<file path="src/rtl/imem_fetch_if.sv">
// imem_fetch_if: fetch-unit request/response bundle plus the shared instruction-memory port
interface imem_fetch_if #(
  parameter int NUM_REQ = 4,
  parameter int ADDR_W  = 32,
  parameter int DATA_W  = 32
);
  logic                      halt;
  logic [NUM_REQ-1:0]        req;
  logic [NUM_REQ*ADDR_W-1:0] addr;
  logic [NUM_REQ-1:0]        gnt;
  logic [NUM_REQ-1:0]        rvalid;
  logic [DATA_W-1:0]         rdata;
  logic                      err;
  logic                      busy;
  logic [ADDR_W-1:0]         mem_a;
  logic [DATA_W-1:0]         mem_rd;
  modport slave (input halt, req, addr, mem_rd, output gnt, rvalid, rdata, err, busy, mem_a);
  modport master (output halt, req, addr, mem_rd, input gnt, rvalid, rdata, err, busy, mem_a);
endinterface

</file>
<file path="src/rtl/imem_fetch_arbiter.sv">
// imem_fetch_arbiter: round-robin sharing of one combinational-read instruction memory port
module imem_fetch_arbiter #(
  parameter int NUM_REQ = 4,
  parameter int ADDR_W  = 32,
  parameter int DATA_W  = 32,
  parameter int DEPTH   = 64
) (
  input logic         clk,
  input logic         rst,
  imem_fetch_if.slave bus
);
  localparam int IW = NUM_REQ > 1 ? $clog2(NUM_REQ) : 1;
  typedef enum logic [1:0] {IDLE, FETCH, RESP} state_t;
  state_t state, state_nx;
  logic [IW-1:0] rr_ptr, win;
  logic [IW:0] s;
  logic found, take, oor, mis, err_q, oor_q;
  logic [NUM_REQ-1:0] elig;
  logic [ADDR_W-1:0] win_addr;
  logic [ADDR_W-1:0] a [NUM_REQ];
  for (genvar i = 0; i < NUM_REQ; i++) begin : g_a
    assign a[i] = bus.addr[i*ADDR_W +: ADDR_W];
  end
  // the requester being answered in RESP must not win again in that same cycle
  assign elig = bus.req & ~(state == RESP ? bus.rvalid : '0);
  always_comb begin
    found = 1'b0;
    win = '0;
    win_addr = '0;
    s = '0;
    for (int k = 0; k < NUM_REQ; k++) begin
      s = {1'b0, rr_ptr} + (IW+1)'(k);
      s = s >= (IW+1)'(NUM_REQ) ? s - (IW+1)'(NUM_REQ) : s;
      if (!found && elig[s[IW-1:0]]) begin
        found = 1'b1;
        win = s[IW-1:0];
        win_addr = a[s[IW-1:0]];
      end
    end
  end
  assign oor = win_addr[ADDR_W-1:2] >= (ADDR_W-2)'(DEPTH);
  assign mis = |win_addr[1:0];
  assign take = found && !bus.halt && state != FETCH;
  assign bus.busy = state != IDLE;
  always_comb state_nx = state == FETCH ? RESP : take ? FETCH : IDLE;
  always_ff @(posedge clk or posedge rst)
    if (rst) state <= IDLE;
    else state <= state_nx;
  always_ff @(posedge clk or posedge rst) begin
    if (rst) begin
      rr_ptr <= '0;
      bus.gnt <= '0;
      bus.rvalid <= '0;
      bus.rdata <= '0;
      bus.err <= 1'b0;
      bus.mem_a <= '0;
      err_q <= 1'b0;
      oor_q <= 1'b0;
    end else begin
      bus.rvalid <= state == FETCH ? bus.gnt : '0;
      if (state == FETCH) begin
        bus.rdata <= oor_q ? '0 : bus.mem_rd;
        bus.err <= err_q;
        bus.gnt <= '0;
      end else if (take) begin
        bus.gnt <= NUM_REQ'(1) << win;
        bus.mem_a <= {win_addr[ADDR_W-1:2], 2'b00};
        err_q <= oor | mis;
        oor_q <= oor;
        rr_ptr <= win == IW'(NUM_REQ-1) ? '0 : win + 1'b1;
      end
    end
  end
endmodule

</file>
<file path="src/flat_wrapper.sv">
// flat-port wrapper written by rule: the top's interface ports become plain ports
module imem_fetch_arbiter_flat 
#(
  parameter int NUM_REQ = 4,
  parameter int ADDR_W  = 32,
  parameter int DATA_W  = 32,
  parameter int DEPTH   = 64
)
  (clk, rst, bus_halt, bus_req, bus_addr, bus_mem_rd, bus_gnt, bus_rvalid, bus_rdata, bus_err, bus_busy, bus_mem_a);
  imem_fetch_if #(.NUM_REQ(NUM_REQ), .ADDR_W(ADDR_W), .DATA_W(DATA_W)) bus_i ();
  input logic clk;
  input logic rst;
  input wire logic [$bits(bus_i.halt)-1:0] bus_halt;
  input wire logic [$bits(bus_i.req)-1:0] bus_req;
  input wire logic [$bits(bus_i.addr)-1:0] bus_addr;
  input wire logic [$bits(bus_i.mem_rd)-1:0] bus_mem_rd;
  output wire logic [$bits(bus_i.gnt)-1:0] bus_gnt;
  output wire logic [$bits(bus_i.rvalid)-1:0] bus_rvalid;
  output wire logic [$bits(bus_i.rdata)-1:0] bus_rdata;
  output wire logic [$bits(bus_i.err)-1:0] bus_err;
  output wire logic [$bits(bus_i.busy)-1:0] bus_busy;
  output wire logic [$bits(bus_i.mem_a)-1:0] bus_mem_a;
  assign bus_i.halt = bus_halt;
  assign bus_i.req = bus_req;
  assign bus_i.addr = bus_addr;
  assign bus_i.mem_rd = bus_mem_rd;
  assign bus_gnt = bus_i.gnt;
  assign bus_rvalid = bus_i.rvalid;
  assign bus_rdata = bus_i.rdata;
  assign bus_err = bus_i.err;
  assign bus_busy = bus_i.busy;
  assign bus_mem_a = bus_i.mem_a;
  imem_fetch_arbiter #(.NUM_REQ(NUM_REQ), .ADDR_W(ADDR_W), .DATA_W(DATA_W), .DEPTH(DEPTH)) u_core (.clk(clk), .rst(rst), .bus(bus_i));
endmodule
</file>
<file path="config.mk">
export PLATFORM = ihp-sg13g2
export DESIGN_NAME = imem_fetch_arbiter_flat
export DESIGN_NICKNAME = d
export VERILOG_FILES = /design/src/rtl/imem_fetch_if.sv /design/src/rtl/imem_fetch_arbiter.sv /design/src/flat_wrapper.sv
export SDC_FILE = /design/constraint.sdc
export NUM_CORES = 1
export LEC_CHECK = 0
export ABC_AREA = 1
export BUFFER_PORTS_ARGS = -buffer_cell sg13g2_buf_2
export CORE_ASPECT_RATIO = 0.8
export CORE_UTILIZATION = 53
export DETAILED_ROUTE_END_ITERATION = 6
export GPL_TIMING_DRIVEN = 0
export PLACE_DENSITY_LB_ADDON = 0.08
export SLEW_MARGIN = 20
export SYNTH_ARGS = -nofsm -noshare
export SYNTH_HDL_FRONTEND = slang
export SYNTH_SLANG_ARGS = --single-unit
</file>
<file path="constraint.sdc">
create_clock -name clk -period 2.4 [get_ports clk]
set_input_delay 0.24 -clock clk [delete_from_list [all_inputs] [get_ports clk]]
set_output_delay 0.24 -clock clk [all_outputs]
set_load 0.05 [all_outputs]
</file>
==> results of run 1 <==
logic make-up after synthesis:
group                  count (synthesis)  synth area share
multiplexers                          47            0.0777
AO/OA/AOI/OAI                        201             0.173
buffers and inverters                171             0.119
flip-flops                            77             0.344
other                                  1          0.000661
XOR/XNOR                               1           0.00132
AND/OR/NAND/NOR                      379             0.284
power groups by stage:
stage | Combinational [mW] | Sequential (mW) | Clock (mW)
after detailed placement | 5.22 | 2.72 | 0
after global routing | 5.90 | 2.76 | 1.49
final | 5.42 | 2.71 | 1.44
after floorplan | 2.78 | 3.53 | 0
after CTS | 5.28 | 2.71 | 1.44
after global placement | 4.96 | 2.71 | 0
layer usage:
| metal | routed length (um) | part of all wire | track usage |
|---|---|---|---|
| Metal4 | 1970 | 0.059 | 0.00586 |
| Metal2 | 16300 | 0.49 | 0.333 |
| Metal5 | 61 | 0.0018 | 0 |
| Metal3 | 14700 | 0.45 | 0.219 |
cells in the mapped netlist:
cell      instances  area [sq um]
a21oi_1          52           472
mux2_1           47           853
nand2b_1         22           200
nor3_1            6          54.4
nand2_1         150          1090
buf_16            1          45.4
buf_8             8           189
nand3_1          74           671
nand3b_1          2          25.4
a221oi_1          8           116
nand2b_2          2          29.0
tielo             1          7.26
nor2_2            7          76.2
buf_2            11          99.8
buf_1            33           240
inv_4             3          32.7
nor2_1           76           552
inv_1           104           566
buf_4             8           116
xnor2_1           1          14.5
nor3_2            1          16.3
inv_2             3          21.8
nand4_1           4          43.5
o21ai_1         127          1150
dfrbpq_1         77          3770
a22oi_1           7          75.9
nor2b_2           3          38.1
nand2_2          19           207
nor2b_1          13           118
a21o_1            7          88.9
repair_timing:
action	CTS	global route
endpoints found under the hold margin	0	0
hold buffers	0	0
pin swaps	1	5
setup buffers	1	7
gates resized for setup	13	23
endpoints found under the setup margin	11	8
state kept, by name, indices dropped and copies added (netlist names):
| signal | count |
|---|---|
| u_core.bus.rdata | 32 |
| u_core.bus.mem_a | 30 |
| u_core.bus.gnt | 4 |
| u_core.bus.rvalid | 4 |
| u_core.rr_ptr | 2 |
| u_core.state | 2 |
| u_core.bus.err | 1 |
| u_core.err_q | 1 |
| u_core.oor_q | 1 |
per-stage QoR:
stage / instance area [sq um] / hold WS (ns) / utilization / setup TNS, ns / total power, mW
final: 14600 / 0.112 / 0.729 / 0 / 9.57
after global routing: 14600 / 0.0936 / 0.729 / -0.00365 / 10.2
after detailed placement: 13600 / 0.281 / 0.682 / -2.28 / 7.94
after floorplan: 11000 / 0.271 / - / 0 / 6.31
after CTS: 14400 / 0.0942 / 0.722 / 0 / 9.43
after global placement: 13100 / 0.279 / 0.657 / 0 / 7.67
cell usage in the layout (no fill, tap or decap), types with 3 or more instances in the layout:
master and instances:
inv_1 107, buf_16 17, nand4_1 4, nand2b_1 22, nand2_2 19, nand2_1 150, buf_2 262, a21o_1 7
a22oi_1 7, nor2_1 76, dfrbpq_1 77, buf_4 19, inv_2 3, buf_8 9, mux2_1 47, nor2b_2 3
nor3_1 5, nand3_1 74, inv_4 3, a221oi_1 8, buf_1 85, a21oi_1 52, nor2b_1 13, o21ai_1 127
nor2_2 7
worst min-delay path, stage by stage:
cell     delay [ns]
buf_2          0.06
nand3_1        0.04
o21ai_1        0.04
layout make-up:
class | count | area (sq um) | area share
clock inverter | 3 | 16.3 | 0.00112
buffer | 61 | 689 | 0.0473
inverter | 110 | 621 | 0.0426
clock buffer | 17 | 749 | 0.0514
sequential | 77 | 3770 | 0.259
multi-input combinational | 628 | 5900 | 0.405
tie | 2 | 14.5 | 0.000996
timing repair buffer | 314 | 2810 | 0.193
path summary, 6_finish.rpt:
kind / start / endpoint / depth (start not counted) / slack (ns)
hold / removal: bus_mem_rd[6] / u_core.bus.rdata[6]$_DFFE_PP0P_ / 3 / 0.11
hold reg to reg: u_core.bus.mem_a[2]$_DFFE_PP0P_ / u_core.bus.mem_a[2]$_DFFE_PP0P_ / 2 / 0.29
min in group asynchronous: rst / u_core.bus.rdata[25]$_DFFE_PP0P_ / 3 / 0.36
max in group asynchronous: rst / u_core.bus.mem_a[14]$_DFFE_PP0P_ / 5 / 1.49
setup / recovery: u_core.rr_ptr[0]$_DFFE_PP0P_ / u_core.bus.mem_a[5]$_DFFE_PP0P_ / 16 / 0.15
setup reg to reg: u_core.rr_ptr[0]$_DFFE_PP0P_ / u_core.bus.mem_a[5]$_DFFE_PP0P_ / 16 / 0.15
==> metrics.txt, run 1 <==
Critical Path AT 2.43 ns; n_diodes 0; IO Port Bufs 238; cell family with most CP delay buffers and inverters; Antenna Nets Post-Route 0; period utilization 0.939; via count 7049; final setup vio count 0; Die Width 196 um; initial drt markers 545; vias in the first global route 7046; failing checks max-fanout violations; clock tree buffer depth 2; DP Worst Slack -0.392 ns; Ys Warns 1; Switch Pwr 4.05 mW; Starting Density 0.549; Tightest Pin Transition 0.291 ns; CP Max Fanout 8; WS Path Type reg2reg; CTS clk-pin slew, worst paths 0.03 ns; Ports 241; DIE HEIGHT 164 um; hold crit path type in2reg; flops & latches, synth 77; share of cells above drive strength 1 0.285; Pwr Density 657 nW/um^2; setup slack after layout 0.147 ns; Area Growth Syn to Fin 32.7%; clock skew 0.0125 ns; Max-slew headroom 0.884; worst skew pair latency 0.30 ns; CTS H-tree lvls 4; status complete, but fails checks; FP Rows 33; GPL Wtd Cong 0.576; dpl hpwl 27500 um; clock power share 0.150; GRT Util Overall 0.136; CTS Buf Count 17; register area share after synthesis 0.344; Buf+Inv Stages, Crit Path 13; Mapped Area 11000 sq um; synthesized instance count 877; antenna violations before repair 0; VDD IR max 21.9 mV; fin cells 1212; pin count of the biggest net entering global routing 17; Max Cap Viol 0; root buffer cell buf_8; Critical Path Sink Type register; nets 1378; Remaining DRCs 0; Placed Instances 1184; DR WL/cell 27.3 um; fmax 444 MHz; Leak Pwr 428 nW; critical path's slowest cell dfrbpq_1; Switching Fraction 0.423; vias per inst 5.82; min cycle time layout 2.25 ns; final hold vios 0; Seq pwr share 0.283; count of different cell masters after synthesis 30; TritonCTS Sinks 77; slowest cell delay on critical path 0.21 ns; max-fanout violation count 1; critical path, cell by cell buf_16 > buf_8 > buf_2 > buf_4 > buf_4 > buf_2 > buf_4 > buf_2 > buf_4 > buf_2 > buf_2 > buf_1 > buf_4 > mux2_1 > a221oi_1 > a22oi_1; 1st-pass router iterations 5; first-pass GRT wire length 49300 um; cell internal pwr 5.53 mW; combinational fraction of design power 0.567; CP Launch Type register; CTS tree built; max-slew violations 0; FILL cells 1058; Avg Inst Size Synth 12.5 sq um; CP required 2.57 ns; total core area 20000 sq um; grt ovf 0; Tapcells 0; die area 32100 sq um; Routed WL 33000 um
No activity file was read; power rests on OpenSTA's default activity.
==> run 2, diff against run 1 <==
--- a/config.mk
+++ b/config.mk
@@ -7,11 +7,13 @@
 export LEC_CHECK = 0
 export ABC_AREA = 1
 export BUFFER_PORTS_ARGS = -buffer_cell sg13g2_buf_2
+export CAP_MARGIN = 20
 export CORE_ASPECT_RATIO = 0.8
 export CORE_UTILIZATION = 53
 export DETAILED_ROUTE_END_ITERATION = 6
 export GPL_TIMING_DRIVEN = 0
 export PLACE_DENSITY_LB_ADDON = 0.08
+export RECOVER_POWER = 50
 export SLEW_MARGIN = 20
 export SYNTH_ARGS = -nofsm -noshare
 export SYNTH_HDL_FRONTEND = slang
==> metrics.txt, run 2 (synthesis results as in run 1) <==
status complete, but fails checks; failing checks max-fanout violations; cell family with most CP delay buffers and inverters; period utilization 0.942; Antenna Nets Post-Route 0; Area Growth Syn to Fin 31.9%; CP required 2.57 ns; Remaining DRCs 0; TritonCTS Sinks 77; pin count of the biggest net entering global routing 17; max-slew violations 0; IO Port Bufs 238; critical path's slowest cell dfrbpq_1; CTS clk-pin slew, worst paths 0.03 ns; Placed Instances 1184; Metal2 Use GR 0.333; min cycle time layout 2.26 ns; Starting Density 0.549; Tightest Pin Transition 0.292 ns; commonest non-fill, non-tap cells in the layout buf_2, nand2_1, buf_1, o21ai_1, inv_1; first-pass GRT wire length 49300 um; hold depth 3; clock tree buffer depth 2; 1st-pass router iterations 5; antenna violations before repair 0; CTS H-tree lvls 4; Critical Path Sink Type register; fmax 442 MHz; total core area 20000 sq um; GRT Util Overall 0.136; CTS tree built; clock skew 0.0124 ns; Routed WL 33000 um; dpl hpwl 27500 um; nets 1378; Leak Pwr 427 nW; hold path start bus_mem_rd[6]; Fin Hold WS 0.113 ns; n_diodes 0; Ports 241; die area 32100 sq um; CP Launch Type register; Max-slew headroom 0.884; CTS Buf Count 17; Tapcells 0; R2R Path End u_core.bus.mem_a[5]$_DFFE_PP0P_; grt ovf 0; Max Cap Viol 0; CP Max Fanout 8; vias in the first global route 7046; max reg flops 32; Metal4 Track Usage GR 0.00586; hold endpoint u_core.bus.rdata[6]$_DFFE_PP0P_; worst skew pair latency 0.30 ns; FP Rows 33; Regs by FF count u_core.bus.rdata x32, u_core.bus.mem_a x30; worst reg2reg path depth 16; max-fanout violation count 1; VDD IR max 22.0 mV; via count 7115; final setup vio count 0; DIE HEIGHT 164 um; FILL cells 1077; Worst R2R Setup Slack 0.14 ns; commonest non-fill, non-tap cell in the layout buf_2; GR peak layer Metal2; Die Width 196 um; vias per inst 5.87; GPL Wtd Cong 0.576; root buffer cell buf_8; Metal3 usage 0.219; WS Path Type reg2reg; final instance area 14500 sq um; Util after Layout 0.724; Pwr Density 656 nW/um^2; slowest cell delay on critical path 0.21 ns; Power Total 9.51 mW; share of cells above drive strength 1 0.251; hold crit path type in2reg; Critical Path AT 2.43 ns; Post-DP Area 13600 sq um; final hold vios 0; initial drt markers 507; DR WL/cell 27.2 um; Most flops, register u_core.bus.rdata; critical path, cell by cell buf_16 > buf_8 > buf_2 > buf_4 > buf_4 > buf_2 > buf_4 > buf_2 > buf_4 > buf_2 > buf_2 > buf_1 > buf_4 > mux2_1 > a221oi_1 > a22oi_1; Buf+Inv Stages, Crit Path 13; worst reg2reg startpoint u_core.rr_ptr[0]$_DFFE_PP0P_; fin cells 1212
==> run 2: area by class of cell <==
class | count | area, sq um | area share
Multi-Input combinational cell | 628 | 5900 | 0.407
Sequential cell | 77 | 3770 | 0.260
Timing Repair Buffer | 314 | 2740 | 0.189
Clock buffer | 17 | 749 | 0.0517
Buffer | 61 | 673 | 0.0465
Inverter | 110 | 621 | 0.0428
Clock inverter | 3 | 16.3 | 0.00113
Tie cell | 2 | 14.5 | 0.00100
==> run 2: stage by stage <==
step,TNS [ns],setup WS (ns)
after floorplan,0,0.614
after global placement,0,0.0528
after detailed placement,-2.28,-0.392
after CTS,0,0.000631
after global routing,-0.00369,-0.00369
final,0,0.138
==> run 2: what timing repair did <==
item / 4_1_cts / 5_1_grt
setup buffers: 1 / 7
hold buffers: 0 / 0
pin swaps: 1 / 5
setup endpoints to repair: 11 / 8
gates resized for setup: 13 / 23
==> run 2: layer usage <==
layer | vias to the layer above | wire length, um | part of all wire
Metal1 | 3586 | - | -
Metal2 | 3212 | 16200 | 0.49
Metal3 | 313 | 14800 | 0.45
Metal4 | 4 | 2000 | 0.061
Metal5 | - | 19 | 0.00058
==> run 2: how the worst max path moves through the flow <==
stage	depth (start not counted)	endpoint	from	slack, ns
after detailed placement	16	u_core.bus.mem_a[5]$_DFFE_PP0P_	u_core.rr_ptr[0]$_DFFE_PP0P_	-0.39
final	16	u_core.bus.mem_a[5]$_DFFE_PP0P_	u_core.rr_ptr[0]$_DFFE_PP0P_	0.14
after global placement	2	u_core.bus.mem_a[9]$_DFFE_PP0P_	rst	0.05
after CTS	21	u_core.oor_q$_DFFE_PP0P_	u_core.rr_ptr[0]$_DFFE_PP0P_	0.0006
after global routing	21	u_core.oor_q$_DFFE_PP0P_	u_core.rr_ptr[0]$_DFFE_PP0P_	-0.004
after floorplan	1	u_core.bus.err$_DFFE_PP0P_	rst	0.61
==> run 2: tightest hold or removal path: stages <==
cell,delay (ns)
buf_2,0.06
nand3_1,0.04
o21ai_1,0.04
==> run 2: report_power, final <==
group / total, mW / switching (mW) / internal (mW)
Clock: 1.44 / 0.435 / 1.00
Sequential: 2.71 / 0.181 / 2.53
Combinational: 5.36 / 3.44 / 1.93
Total: 9.51 / 4.05 / 5.45
